**src/rtl/mmio_uart_pkg.sv**
```systemverilog
// Shared definitions for the memory-mapped UART transmitter: register
// offsets, STATUS bit positions and the TX FSM state type.
package mmio_uart_pkg;

  localparam logic [31:0] TXDATA_OFS = 32'h0000_0000;
  localparam logic [31:0] STATUS_OFS = 32'h0000_0004;

  localparam int unsigned ST_FULL     = 0;
  localparam int unsigned ST_EMPTY    = 1;
  localparam int unsigned ST_BUSY     = 2;
  localparam int unsigned ST_OVF      = 3;
  localparam int unsigned ST_CNT_LSB  = 4;
  localparam int unsigned ST_CNT_MSB  = 7;
  localparam int unsigned ST_PARITY   = 8;

  // STATUS write bit that clears the sticky overflow flag
  localparam int unsigned OVF_CLR_BIT = 3;

  typedef enum logic [2:0] {
    S_IDLE,
    S_START,
    S_DATA,
    S_PARITY,
    S_STOP
  } tx_state_e;

endpackage

```
**src/rtl/mmio_uart_tx_if.sv**
```systemverilog
// CPU data-memory bus as seen by an MMIO responder.
interface mmio_uart_tx_if;

  logic        MemWrite;
  logic [31:0] DataAdr;
  logic [31:0] WriteData;
  logic [31:0] ReadData;

  modport master (
    output MemWrite,
    output DataAdr,
    output WriteData,
    input  ReadData
  );

  modport slave (
    input  MemWrite,
    input  DataAdr,
    input  WriteData,
    output ReadData
  );

endinterface

```
**src/rtl/sync_fifo.sv**
```systemverilog
// Single-clock FIFO with a combinational head so a pop and the consumer's
// load of the head happen on the same edge. DEPTH must be a power of two.
module sync_fifo #(
  parameter int unsigned WIDTH = 8,
  parameter int unsigned DEPTH = 4
) (
  input  logic                       clk,
  input  logic                       reset,
  input  logic                       push,
  input  logic                       pop,
  input  logic [WIDTH-1:0]           wdata,
  output logic [WIDTH-1:0]           rdata,
  output logic                       full,
  output logic                       empty,
  output logic [$clog2(DEPTH):0]     count
);

  localparam int unsigned AW = $clog2(DEPTH);
  localparam int unsigned CW = AW + 1;

  logic [WIDTH-1:0] mem_q [DEPTH];
  logic [WIDTH-1:0] mem_d [DEPTH];
  logic [AW-1:0]    wr_ptr_q, wr_ptr_d;
  logic [AW-1:0]    rd_ptr_q, rd_ptr_d;
  logic [CW-1:0]    count_q, count_d;
  logic             do_push, do_pop;

  // Status flags and head-of-queue read
  always_comb begin
    full    = (count_q == CW'(DEPTH));
    empty   = (count_q == '0);
    count   = count_q;
    rdata   = mem_q[rd_ptr_q];
    do_push = push && !full;
    do_pop  = pop && !empty;
  end

  // Next-state for storage, pointers and occupancy
  always_comb begin
    mem_d    = mem_q;
    wr_ptr_d = wr_ptr_q;
    rd_ptr_d = rd_ptr_q;
    count_d  = count_q;
    if (do_push) begin
      mem_d[wr_ptr_q] = wdata;
      wr_ptr_d        = wr_ptr_q + AW'(1);
    end
    if (do_pop) begin
      rd_ptr_d = rd_ptr_q + AW'(1);
    end
    case ({do_push, do_pop})
      2'b10:   count_d = count_q + CW'(1);
      2'b01:   count_d = count_q - CW'(1);
      default: count_d = count_q;
    endcase
  end

  // Pointer and count registers
  always_ff @(posedge clk) begin
    if (reset) begin
      wr_ptr_q <= '0;
      rd_ptr_q <= '0;
      count_q  <= '0;
    end else begin
      wr_ptr_q <= wr_ptr_d;
      rd_ptr_q <= rd_ptr_d;
      count_q  <= count_d;
    end
  end

  // Storage array; contents are don't-care until written
  always_ff @(posedge clk) begin
    mem_q <= mem_d;
  end

endmodule

```
**src/rtl/mmio_uart_tx.sv**
```systemverilog
// Memory-mapped UART transmitter. TXDATA at BASE+0 enqueues a byte, STATUS at
// BASE+4 is read combinationally. Frames are 8N1, or 8E1 when the macro
// MMIO_UART_PARITY_EN is defined.
module mmio_uart_tx
  import mmio_uart_pkg::*;
#(
  parameter logic [31:0] BASE_ADDR    = 32'h8000_0000,
  parameter int unsigned CLKS_PER_BIT = 16,
  parameter int unsigned DEPTH        = 4
) (
  input  logic                 clk,
  input  logic                 reset,
  mmio_uart_tx_if.slave        bus,
  output logic                 tx
);

  localparam int unsigned CW = $clog2(DEPTH) + 1;
  localparam int unsigned BW = $clog2(CLKS_PER_BIT);
  localparam logic [BW-1:0] BAUD_LAST = BW'(CLKS_PER_BIT - 1);

`ifdef MMIO_UART_PARITY_EN
  localparam logic PARITY_EN = 1'b1;
`else
  localparam logic PARITY_EN = 1'b0;
`endif

  logic          wr_txdata, wr_status, sel_status;
  logic          fifo_pop, fifo_full, fifo_empty;
  logic [7:0]    fifo_rdata;
  logic [CW-1:0] fifo_count;
  logic [3:0]    cnt_sat;
  logic [31:0]   status_word;
  logic          unused_wdata;

  logic          ovf_q, ovf_d;
  tx_state_e     state_q, state_d;
  logic [BW-1:0] baud_q, baud_d;
  logic [2:0]    bit_q, bit_d;
  logic [7:0]    shift_q, shift_d;
  logic          tx_q, tx_d;
  logic          baud_last, load;
`ifdef MMIO_UART_PARITY_EN
  logic          par_q, par_d;
`endif

  assign unused_wdata = ^bus.WriteData[31:8];

  // Full 32-bit address decode; misaligned addresses never match
  always_comb begin
    wr_txdata  = bus.MemWrite && (bus.DataAdr == BASE_ADDR + TXDATA_OFS);
    wr_status  = bus.MemWrite && (bus.DataAdr == BASE_ADDR + STATUS_OFS);
    sel_status = (bus.DataAdr == BASE_ADDR + STATUS_OFS);
  end

  sync_fifo #(
    .WIDTH (8),
    .DEPTH (DEPTH)
  ) u_fifo (
    .clk   (clk),
    .reset (reset),
    .push  (wr_txdata),
    .pop   (fifo_pop),
    .wdata (bus.WriteData[7:0]),
    .rdata (fifo_rdata),
    .full  (fifo_full),
    .empty (fifo_empty),
    .count (fifo_count)
  );

  // Sticky overflow: set by a store that finds the FIFO full before the edge
  always_comb begin
    ovf_d = ovf_q;
    if (wr_txdata && fifo_full) begin
      ovf_d = 1'b1;
    end
    if (wr_status && bus.WriteData[OVF_CLR_BIT]) begin
      ovf_d = 1'b0;
    end
  end

  // STATUS word and combinational read mux
  always_comb begin
    cnt_sat     = (32'(fifo_count) > 32'd15) ? 4'hF : 4'(fifo_count);
    status_word = '0;
    status_word[ST_FULL]               = fifo_full;
    status_word[ST_EMPTY]              = fifo_empty;
    status_word[ST_BUSY]               = (state_q != S_IDLE);
    status_word[ST_OVF]                = ovf_q;
    status_word[ST_CNT_MSB:ST_CNT_LSB] = cnt_sat;
    status_word[ST_PARITY]             = PARITY_EN;
    bus.ReadData = sel_status ? status_word : '0;
  end

  // TX FSM next-state: tx_d is the line level for the state being entered,
  // so the registered output changes on the same edge as the state.
  always_comb begin
    state_d   = state_q;
    baud_d    = baud_q;
    bit_d     = bit_q;
    shift_d   = shift_q;
    tx_d      = tx_q;
    fifo_pop  = 1'b0;
    load      = 1'b0;
    baud_last = (baud_q == BAUD_LAST);
`ifdef MMIO_UART_PARITY_EN
    par_d     = par_q;
`endif
    case (state_q)
      S_IDLE: begin
        tx_d = 1'b1;
        load = !fifo_empty;
      end
      S_START: begin
        if (baud_last) begin
          state_d = S_DATA;
          baud_d  = '0;
          bit_d   = '0;
          tx_d    = shift_q[0];
        end else begin
          baud_d = baud_q + BW'(1);
        end
      end
      S_DATA: begin
        if (baud_last) begin
          baud_d = '0;
          if (bit_q == 3'd7) begin
`ifdef MMIO_UART_PARITY_EN
            state_d = S_PARITY;
            tx_d    = par_q;
`else
            state_d = S_STOP;
            tx_d    = 1'b1;
`endif
          end else begin
            bit_d   = bit_q + 3'd1;
            shift_d = {1'b0, shift_q[7:1]};
            tx_d    = shift_q[1];
          end
        end else begin
          baud_d = baud_q + BW'(1);
        end
      end
`ifdef MMIO_UART_PARITY_EN
      S_PARITY: begin
        if (baud_last) begin
          state_d = S_STOP;
          baud_d  = '0;
          tx_d    = 1'b1;
        end else begin
          baud_d = baud_q + BW'(1);
        end
      end
`endif
      S_STOP: begin
        if (baud_last) begin
          baud_d = '0;
          if (!fifo_empty) begin
            load = 1'b1;
          end else begin
            state_d = S_IDLE;
            tx_d    = 1'b1;
          end
        end else begin
          baud_d = baud_q + BW'(1);
        end
      end
      default: begin
        state_d = S_IDLE;
        baud_d  = '0;
        tx_d    = 1'b1;
      end
    endcase
    // IDLE and end-of-STOP share the pop-and-start path
    if (load) begin
      fifo_pop = 1'b1;
      shift_d  = fifo_rdata;
      state_d  = S_START;
      baud_d   = '0;
      bit_d    = '0;
      tx_d     = 1'b0;
`ifdef MMIO_UART_PARITY_EN
      par_d    = ^fifo_rdata;
`endif
    end
  end

  // TX FSM, datapath and overflow registers
  always_ff @(posedge clk) begin
    if (reset) begin
      state_q <= S_IDLE;
      baud_q  <= '0;
      bit_q   <= '0;
      shift_q <= '0;
      tx_q    <= 1'b1;
      ovf_q   <= 1'b0;
`ifdef MMIO_UART_PARITY_EN
      par_q   <= 1'b0;
`endif
    end else begin
      state_q <= state_d;
      baud_q  <= baud_d;
      bit_q   <= bit_d;
      shift_q <= shift_d;
      tx_q    <= tx_d;
      ovf_q   <= ovf_d;
`ifdef MMIO_UART_PARITY_EN
      par_q   <= par_d;
`endif
    end
  end

  assign tx = tx_q;

endmodule

```
**src/flat_wrapper.sv**
```systemverilog
// flat-port wrapper written by rule: the top's interface ports become plain ports
module mmio_uart_tx_flat import mmio_uart_pkg::*;
#(
  parameter logic [31:0] BASE_ADDR    = 32'h8000_0000,
  parameter int unsigned CLKS_PER_BIT = 16,
  parameter int unsigned DEPTH        = 4
)
  (clk, reset, tx, bus_MemWrite, bus_DataAdr, bus_WriteData, bus_ReadData);
  mmio_uart_tx_if bus_i ();
  input  logic clk;
  input  logic reset;
  output logic tx;
  input wire logic [$bits(bus_i.MemWrite)-1:0] bus_MemWrite;
  input wire logic [$bits(bus_i.DataAdr)-1:0] bus_DataAdr;
  input wire logic [$bits(bus_i.WriteData)-1:0] bus_WriteData;
  output wire logic [$bits(bus_i.ReadData)-1:0] bus_ReadData;
  assign bus_i.MemWrite = bus_MemWrite;
  assign bus_i.DataAdr = bus_DataAdr;
  assign bus_i.WriteData = bus_WriteData;
  assign bus_ReadData = bus_i.ReadData;
  mmio_uart_tx #(.BASE_ADDR(BASE_ADDR), .CLKS_PER_BIT(CLKS_PER_BIT), .DEPTH(DEPTH)) u_core (.clk(clk), .reset(reset), .bus(bus_i), .tx(tx));
endmodule
```
**config.mk**
```make
export PLATFORM = ihp-sg13g2
export DESIGN_NAME = mmio_uart_tx_flat
export DESIGN_NICKNAME = d
export VERILOG_FILES = /design/src/rtl/mmio_uart_pkg.sv /design/src/rtl/mmio_uart_tx_if.sv /design/src/rtl/sync_fifo.sv /design/src/rtl/mmio_uart_tx.sv /design/src/flat_wrapper.sv
export SDC_FILE = /design/constraint.sdc
export NUM_CORES = 1
export LEC_CHECK = 0
export BUFFER_PORTS_ARGS = -buffer_cell sg13g2_buf_2
export CORE_ASPECT_RATIO = 0.5
export CORE_MARGIN = 17
export CORE_UTILIZATION = 53
export DETAILED_ROUTE_END_ITERATION = 6
export PLACE_DENSITY = 0.8
export SYNTH_ARGS = -nofsm -noshare
export SYNTH_HDL_FRONTEND = slang
export SYNTH_SLANG_ARGS = --single-unit
```
**constraint.sdc**
```tcl
create_clock -name clk -period 1.8 [get_ports clk]
set_input_delay 0.36 -clock clk [delete_from_list [all_inputs] [get_ports clk]]
set_output_delay 0.36 -clock clk [all_outputs]
set_load 0.03 [all_outputs]
```
==> results by group, run 1 <==
Clocking
  • Worst skew pair latency: 290 ps
  • Setup Fix Bufs, Post-CTS: 0
  • Clk pin slew, worst setup/hold paths: 30 ps
  • Root Driver: buf_8
  • H-Tree Level Count: 4
  • TritonCTS clock tree: done
  • Hold buffers post-CTS: 0
  • Clock tree buffer depth: 2
  • Post_cts resized: 0
  • CTS buffer count: 17
  • Num Clock Sinks: 59

Detailed routing
  • Avg WL per Cell: 25.06 um
  • Initial DRC count: 185
  • DRC Markers: 0
  • Post-Route WL: 11,430 um
  • Via Count: 2,606
  • DRT Pass-1 Iters: 5
  • Via/cell ratio: 5.715
  • Final antenna-violating net count: 0

Timing
  • Max-fanout violation count: 1
  • Final setup fails: 0
  • Tmin final: 1670 ps
  • Achievable frequency: 598.9 MHz
  • Hold_ws: 270.0 ps
  • Final TNS setup: 0 ps
  • RSZ-0062 raised after global routing: no
  • Worst Tran Pin Value: 366.9 ps
  • Max Clock Skew: 3.118 ps
  • Relative slew slack: 85.37%
  • Final Slew Violations: 0
  • Post-route clock period utilization: 92.76%
  • Final hold viol count: 0

Layout
  • N_diodes: 0
  • Share of cells above drive strength 1: 16.45%
  • Final #Nets: 520
  • Non-Filler Instances: 456
  • Util after Layout: 70.82%
  • Area growth syn-to-layout: 28.10%
  • Filler cells: 460

Synth
  • Mapped Area: 5928 um^2
  • Number of synthesis warnings: 1
  • Synth Instances: 323
  • Yosys reg bits: 59
  • Synth area leader: dfrbpq_1
  • Ranking of synthesized cells by area: dfrbpq_1, mux2_1, mux4_1
  • Seq/Total Area, Yosys: 48.76%
  • Top-area cell type share of the netlist area: 48.76%
  • Unique masters post-synth: 33
  • Avg Cell Area, Syn: 18.35 um^2

Placement
  • Detailed Place HPWL: 8461 um
  • Final Wtd Congestion: 0.4694
  • PortBufs: 50
  • DP Cell Count: 434

Die
  • Die W: 183.6 um
  • Starting Density: 55.29%
  • I/O pin cnt: 100
  • # Taps: 0
  • FP Rows: 19
  • Core Footprint: 10,720 um^2
  • Vert. Die Dim: 108.8 um
  • Full die area: 19,970 um^2

Worst setup path
  • Instance count on the critical path: 7
  • Data arrival, critical path: 1310 ps
  • Crit Path Category: in2out
  • Startpoint class of the critical path: input port
  • Cell family with most CP delay: simple AND/OR/NAND/NOR gates
  • Number of buffers and inverters on the critical path: 2
  • Crit Path Max Fanout: 4
  • CP cell instances: buf_2, nor4_1, and4_1, and3_1, nand2_1, a21oi_1, buf_2
  • Worst R2R Setup Slack: 180 ps
  • Worst stage delay on the critical path: 230 ps
  • CP max stage cell: and4_1
  • Cell mode on critical path: buf_2
  • Worst R2R Path Depth: 7
  • CP required: 1440 ps
  • Worst setup EP type: primary output

Pwr
  • Peak VDD IR: 18.17 mV
  • P per Cell Area: 617.3 nW/um^2
  • Leakage power: 252.0 nW

GRT
  • Initial antenna violation count: 0
  • Global-route wire length before repair: 17,980 um
  • GRT Util Overall: 7.907%
  • Largest net degree at the start of global routing: 17
  • GRT overflow: 0
  • Vias in the first global route: 2,676

Run
  • Max Cap Viol: 0

Min path
  • Hold WC Path Type: in2reg
  • Hold depth: 2

Run status
  • Status: finished with violations
  • Failing checks: fanout limit
## state kept, by name (all words and copies together) (netlist names)
register / flops
u_core.tx: 1
u_core.u_fifo.count: 3
u_core.ovf_q: 1
u_core.shift_q: 8
u_core.baud_q: 4
u_core.u_fifo.wr_ptr_q: 2
u_core.u_fifo.mem_q: 32
u_core.bit_q: 3
u_core.u_fifo.rd_ptr_q: 2
u_core.state_q: 3
## power breakdown
part           switching (mW)  total [mW]  internal, mW
registers              0.0882        2.02          1.93
logic                   0.425       0.844         0.418
clock network           0.493        1.83          1.33
total                    1.01        4.69          3.68
## metrics by stage
step / instance area, um^2 / power (mW) / setup slack [ps]
3_5_place_dp: 6817 / 2.843 / 115.9
5_1_grt: 7593 / 4.869 / 10.03
4_1_cts: 7593 / 4.699 / 113.6
2_1_floorplan: 6523 / 2.676 / 270.8
6_report: 7593 / 4.687 / 130.4
3_3_place_gp: 6817 / 2.808 / 136.1
## cells by family (layout without fill, tap and decap cells)
| family | Yosys count | count (layout) | share of synthesized area [%] |
|---|---|---|---|
| and+or+nand+nor | 110 | 110 | 17.51 |
| DFF | 59 | 59 | 48.76 |
| buffers and inverters | 53 | 104 | 6.551 |
| muxes | 51 | 51 | 18.30 |
| AOI/OAI and AO/OA | 39 | 39 | 6.426 |
| xor gates and xnor gates | 9 | 9 | 2.204 |
| other | 2 | 84 | 0.2449 |
## layer usage
layer,GRT usage [%],routed length [um],vias to the layer above
Metal1,-,-,1339
Metal2,21.77,6501,1197
Metal3,11.02,4480,68
Metal4,0.08939,426,2
Metal5,0,19,-
## cells in the final DEF, fill, tap and decap left out, drive strengths merged, types with 11 or more instances in the layout
cell and count:
a21oi 15, buf 93, dfrbpq 59, inv 11
mux2 43, nand2b 14, nor2 31, o21ai 15
tiehi 59, tielo 25
## path summary, 6_finish.rpt
check	to	start
setup / recovery	bus_ReadData[2]	bus_DataAdr[8]
hold / removal	u_core.u_fifo.count[0]	reset
hold reg to reg	u_core.bit_q[2]	u_core.bit_q[2]
setup reg to reg	u_core.shift_q[6]	u_core.baud_q[1]
## final cells by class
type | count | area (um^2) | area share (%)
clock buffer | 17 | 749.3 | 9.869
clock inverter | 5 | 27.22 | 0.3584
inverter | 6 | 32.66 | 0.4301
multi-input combinational | 209 | 2635 | 34.70
sequential | 59 | 2890 | 38.06
tie | 84 | 609.6 | 8.029
timing repair buffer | 76 | 649.6 | 8.554
## synthesized netlist by cell type, drive strengths merged
cell	count
and4	3
a21oi	15
inv	6
and3	3
nand2	8
or4	1
nand3b	3
nand4	6
tielo	1
mux2	43
and2	7
or2	2
nor2	31
o21ai	15
a22oi	4
a21o	4
xnor2	5
nor4	10
a221oi	1
nor3	9
mux4	8
nand2b	14
nor2b	8
dfrbpq	59
tiehi	1
nand3	4
buf	47
or3	1
xor2	4
Note: power is estimated with default switching activity, not from simulation.
==> inputs of run 2 (changes only) <==
--- a/constraint.sdc
+++ b/constraint.sdc
@@ -3,2 +3,2 @@
 set_output_delay 0.36 -clock clk [all_outputs]
-set_load 0.03 [all_outputs]
+set_load 0.01 [all_outputs]
==> run 2 against run 1 <==
The run still ends with fanout limit unresolved. First-iteration DRC count decreased by 15%. Hold slack got worse by 16 ps. Critical path depth down 1. Worst setup slack better by 49 ps. Total power shrank 0.85%. Clock power about the same. Critical endpoint is now u_core.shift_q[2]. Sequential power about the same. Global-route usage down 0.21 points. Sequential cell count unchanged. Clock-buffer cell count did not move. Wire length fell by 3.2%.
==> results by group, run 2 (same netlist as run 1, synthesis figures left out) <==
Run status
  • Status: finished with violations
  • Failing checks: fanout limit

Layout
  • Most frequent cells in the layout: dfrbpq_1, tiehi, buf_2
  • Util after Layout: 70.82% (unchanged)
  • Number of flip-flops in the largest register: 32 (unchanged)
  • Final #Nets: 520 (unchanged)
  • Final instance area: 7593 um^2 (unchanged)
  • Share of cells above drive strength 1: 16.45% (unchanged)
  • Filler cells: 465 (+1.1%)
  • Biggest register: u_core.u_fifo.mem_q
  • N_diodes: 0 (unchanged)
  • Biggest regs: u_core.u_fifo.mem_q x32, u_core.shift_q x8, u_core.baud_q x4
  • Area growth syn-to-layout: 28.10% (unchanged)

GRT
  • GRT Util Overall: 7.696% (-0.21 points)
  • Largest net degree at the start of global routing: 17 (unchanged)
  • GRT overflow: 0 (unchanged)
  • Vias in the first global route: 2,669 (-0.26%)
  • Global-route wire length before repair: 17,290 um (-3.8%)
  • Initial antenna violation count: 0 (unchanged)

Die
  • Core Footprint: 10,720 um^2 (unchanged)
  • I/O pin cnt: 100 (unchanged)
  • # Taps: 0 (unchanged)
  • Full die area: 19,970 um^2 (unchanged)
  • Starting Density: 55.29% (unchanged)
  • Die W: 183.6 um (unchanged)
  • FP Rows: 19 (unchanged)
  • Vert. Die Dim: 108.8 um (unchanged)

Clocking
  • Root Driver: buf_8
  • TritonCTS clock tree: done
  • CTS buffer count: 17 (unchanged)
  • Setup Fix Bufs, Post-CTS: 0 (unchanged)
  • Worst skew pair latency: 290 ps (about the same)
  • H-Tree Level Count: 4 (unchanged)
  • Post_cts resized: 0 (unchanged)
  • Clock tree buffer depth: 2 (unchanged)
  • Clk pin slew, worst setup/hold paths: 30 ps (about the same)
  • Num Clock Sinks: 59 (unchanged)
  • Hold buffers post-CTS: 0 (unchanged)

Placement
  • PortBufs: 50 (unchanged)
  • Final Wtd Congestion: 0.4693 (about the same)
  • Placed instance area: 6817 um^2 (unchanged)
  • Pre-CTS WS: 158.5 ps (+42.61 ps)
  • Detailed Place HPWL: 8331 um (-1.5%)

Timing
  • Tmin final: 1621 ps (-48.56 ps)
  • Final hold viol count: 0 (unchanged)
  • Setup WS post-layout: 178.9 ps (+48.56 ps)
  • Final Slew Violations: 0 (unchanged)
  • Relative slew slack: 84.95% (-0.42 points)
  • RSZ-0062 raised after global routing: no
  • Worst Tran Pin Value: 377.3 ps (+10.42 ps)
  • Final setup fails: 0 (unchanged)
  • Achievable frequency: 616.9 MHz (+3.0%)
  • Post-route clock period utilization: 90.06% (-2.7 points)
  • Final TNS setup: 0 ps (unchanged)
  • Max Clock Skew: 12.16 ps (+9.040 ps)
  • Max-fanout violation count: 1 (unchanged)

Worst setup path
  • Startpoint class of the critical path: flop
  • Crit Path Max Fanout: 8 (+4)
  • Worst R2R Setup Slack: 180 ps (about the same)
  • Worst setup EP type: flop
  • CP required: 1960 ps (+520 ps)
  • Data arrival, critical path: 1780 ps (+470 ps)
  • Crit Path Category: reg2reg

Detailed routing
  • DRT Pass-1 Iters: 4 (-1)
  • Initial DRC count: 157 (-15%)
  • Final antenna-violating net count: 0 (unchanged)
  • Via/cell ratio: 5.535 (-3.1%)
  • DRC Markers: 0 (unchanged)
  • Avg WL per Cell: 24.25 um (-3.2%)
  • Post-Route WL: 11,060 um (-3.2%)
  • DRT Metal2 WL: 6485 um (-0.25%)
  • Metal3 WL: 4326 um (-3.4%)
  • Metal4 WL: 246 um (-42%)
  • Via Count: 2,524 (-3.1%)

Pwr
  • Pwr Total: 4.648 mW (-0.85%)
  • Leakage power: 250.4 nW (-0.63%)
  • Peak VDD IR: 4.159 mV (-77%)
  • P per Cell Area: 612.1 nW/um^2 (-0.85%)

Run
  • Max Cap Viol: 0 (unchanged)

Min path
  • Hold WC Path Type: in2reg
[run 2: worst max-delay path, cell delays in order (launching register included)]
cell	delay (ps)
dfrbpq_1	230
nand4_1	320
nor4_2	300
buf_1	250
mux2_1	210
o21ai_1	110
nor2_1	60
[run 2: layer usage]
layer | GRT usage, % | up-vias | share of wire [%]
Metal1 | - | 1338 | -
Metal4 | 0.2235 | 0 | 2.2
Metal5 | 0 | - | 0
Metal2 | 20.92 | 1134 | 59
Metal3 | 10.83 | 52 | 39
[run 2: final timing paths]
kind,start,end,cells past startpoint
setup reg to reg,u_core.baud_q[1],u_core.shift_q[2],6
hold / removal,reset,u_core.u_fifo.wr_ptr_q[0],2
hold reg to reg,u_core.bit_q[2],u_core.bit_q[2],2
setup / recovery,u_core.baud_q[1],u_core.shift_q[2],6
[run 2: final cells by class]
class	count	area (um^2)	share of cell area, %
sequential	59	2890	38.06
multi-input combinational	209	2635	34.70
clock buffer	17	749.3	9.869
timing repair buffer	76	649.6	8.554
tie	84	609.6	8.029
inverter	6	32.66	0.4301
clock inverter	5	27.22	0.3584
[run 2: per-stage QoR]
stage / cells / hold slack, ps
after detailed placement: 434 / 285.5
final: 456 / 254.1
after global placement: 434 / 279.2
after CTS: 456 / 253.7
after floorplan: 405 / 265.4
after global routing: 456 / 235.8
[run 2: report_power, final]
part | total [mW] | internal [mW] | switching (mW)
Sequential | 2.02 | 1.93 | 0.0873
Clock | 1.82 | 1.33 | 0.487
Combinational | 0.810 | 0.418 | 0.392
Total | 4.65 | 3.68 | 0.967
==> inputs of run 3 (changes only) <==
BUFFER_PORTS_ARGS = not set   (was -buffer_cell sg13g2_buf_2)
CORE_UTILIZATION = 62   (was 53)
DONT_BUFFER_PORTS = 1   (was not set)
==> run 3 against run 2 <==
The flow still finishes with violations (fanout limit). Via count shrank 5.5%. Die area down 11%. Largest power group unchanged. Global-route usage rose by 0.54 points. Critical endpoint is now bus_ReadData[2]. Sequential cell count is the same. Utilization rose by 5.7 points. Clock power decreased by 42%. Fmax is 4.6% higher. Non-clock buffer count down 52. Wire length down 5.5%. First-iteration DRC count is 19% lower. Combinational power fell by 4.3%.
==> results by group, run 3 (same netlist as run 1, synthesis figures left out) <==
Run status
  • Status: finished with violations
  • Failing checks: fanout limit

Die
  • Die W: 172.3 um (-6.1%)
  • # Taps: 0 (unchanged)
  • Vert. Die Dim: 103.1 um (-5.2%)
  • FP Rows: 17 (-2)
  • Core Footprint: 8852 um^2 (-17%)
  • Full die area: 17,770 um^2 (-11%)
  • Starting Density: 66.96% (+12 points)
  • I/O pin cnt: 100 (unchanged)

Layout
  • N_diodes: 0 (unchanged)
  • Most frequent cells in the layout: dfrbpq_1, tiehi, mux2_1
  • Number of flip-flops in the largest register: 32 (unchanged)
  • Final instance area: 6773 um^2 (-11%)
  • Biggest register: u_core.u_fifo.mem_q
  • Final #Nets: 468 (-10%)
  • Non-Filler Instances: 404 (-11%)
  • Share of cells above drive strength 1: 6.931% (-9.5 points)
  • Biggest regs: u_core.u_fifo.mem_q x32, u_core.shift_q x8, u_core.baud_q x4
  • Area growth syn-to-layout: 14.26%

Timing
  • Max Clock Skew: 7.752 ps (-4.405 ps)
  • Worst Tran Pin Value: 298.8 ps (-78.46 ps)
  • Relative slew slack: 88.08% (+3.1 points)
  • Achievable frequency: 645.0 MHz (+4.6%)
  • Hold_ws: 89.42 ps (-164.7 ps)
  • Tmin final: 1550 ps (-70.77 ps)
  • Final TNS setup: 0 ps (unchanged)
  • RSZ-0062 raised after global routing: no
  • Final Slew Violations: 0 (unchanged)
  • Final setup fails: 0 (unchanged)
  • Max-fanout violation count: 1 (unchanged)
  • Post-route clock period utilization: 86.13% (-3.9 points)
  • Final hold viol count: 0 (unchanged)

Worst setup path
  • R2r endpoint: u_core.shift_q[7]
  • Crit Path Max Fanout: 4 (-4)
  • CP Capture Point: bus_ReadData[2]
  • Data arrival, critical path: 1190 ps (-590 ps)
  • Worst R2R Path Depth: 8 (+2)
  • R2R Path Start: u_core.baud_q[1]
  • CP required: 1440 ps (-520 ps)
  • CP max stage cell: and4_1
  • Worst R2R Setup Slack: 250 ps (+70 ps)
  • Startpoint class of the critical path: input port
  • Crit Path Category: in2out
  • Worst setup EP type: primary output
  • Worst stage delay on the critical path: 240 ps (-80 ps)
  • Crit path launch: bus_DataAdr[8]
  • CP cell instances: nor4_1, and4_1, and3_1, nand2_1, a21oi_1

Detailed routing
  • DRT Metal2 WL: 5364 um (-17%)
  • Final antenna-violating net count: 0 (unchanged)
  • DRT Pass-1 Iters: 4 (unchanged)
  • Metal3 WL: 4878 um (+13%)
  • Avg WL per Cell: 25.86 um (+6.6%)
  • Metal4 WL: 205 um (-17%)
  • Via Count: 2,386 (-5.5%)
  • Via/cell ratio: 5.906 (+6.7%)
  • Post-Route WL: 10,450 um (-5.5%)
  • Initial DRC count: 127 (-19%)
  • DRC Markers: 0 (unchanged)

GRT
  • GRT overflow: 0 (unchanged)
  • GRT Util Overall: 8.236% (+0.54 points)
  • Vias in the first global route: 2,477 (-7.2%)
  • Initial antenna violation count: 0 (unchanged)
  • Global-route wire length before repair: 16,780 um (-3.0%)
  • Largest net degree at the start of global routing: 23 (+6)

Placement
  • Final Wtd Congestion: 0.4921 (+4.9%)
  • Placed instance area: 6354 um^2 (-6.8%)
  • PortBufs: 0 (-100%)
  • Detailed Place HPWL: 7983 um (-4.2%)
  • DP Cell Count: 382 (-12%)

Clocking
  • Num Clock Sinks: 59 (unchanged)
  • TritonCTS clock tree: done
  • Clock tree buffer depth: 2 (unchanged)
  • Post_cts resized: 0 (unchanged)
  • H-Tree Level Count: 4 (unchanged)
  • Hold buffers post-CTS: 0 (unchanged)
  • CTS buffer count: 17 (unchanged)
  • Root Driver: buf_4
  • Worst skew pair latency: 330 ps (+40 ps)
  • Clk pin slew, worst setup/hold paths: 30 ps (about the same)
  • Setup Fix Bufs, Post-CTS: 0 (unchanged)

Pwr
  • Leakage power: 169.6 nW (-32%)
  • P per Cell Area: 567.5 nW/um^2 (-7.3%)
  • Peak VDD IR: 4.202 mV (+1.0%)

Run
  • Max Cap Viol: 0 (unchanged)

Min path
  • Hold WC Path Type: in2reg
## run 3: cell count changes in the layout (fill, tap and decap cells not counted), sizes merged
cell / delta
buf: -52
## run 3: routing by layer
metal,up-vias,GRT usage [%],share of wire [%]
Metal5,-,0,0
Metal2,1104,20.39,51
Metal1,1243,-,-
Metal3,39,13.30,47
Metal4,0,0,2.0
## run 3: power breakdown
| part | switching, mW | internal, mW |
|---|---|---|
| logic | 0.380 | 0.395 |
| registers | 0.0799 | 1.93 |
| clock network | 0.387 | 0.676 |
## run 3: area by class of cell
| class | instances | area [um^2] |
|---|---|---|
| clock inverters | 5 | 27.22 |
| repair buffers | 24 | 186.9 |
| inverters | 6 | 32.66 |
| fillers | 363 | 2079 |
| multi-input cells | 209 | 2635 |
| clock buffers | 17 | 391.9 |
| tie cells | 84 | 609.6 |
| flip-flops and latches | 59 | 2890 |
## run 3: through the flow
stage               power, mW  utilization [%]  worst slack [ps]
finish                  3.844            76.51             249.7
global route            4.012            76.51             111.6
CTS                     3.847            76.51             226.6
detailed placement      2.780            71.78             199.2
global placement        2.748            71.78             267.3
floorplan               2.650                -             270.8
## run 3: how the worst min path moves through the flow
stage / start / to / slack (ps) / depth (start not counted)
2_1_floorplan: u_core.bit_q[2] / u_core.bit_q[2] / 270 / 2
3_3_place_gp: u_core.bit_q[2] / u_core.bit_q[2] / 280 / 2
3_5_place_dp: u_core.bit_q[2] / u_core.bit_q[2] / 290 / 2
4_1_cts: reset / u_core.u_fifo.count[0] / 90 / 1
5_1_grt: reset / u_core.u_fifo.count[0] / 70 / 1
6_report: reset / u_core.u_fifo.count[0] / 90 / 1
## run 3: worst max-delay path: cells and delay by family
family | cells | cell delay [ps]
AOI/OAI and AO/OA | 1 | 160
and+or+nand+nor | 4 | 670
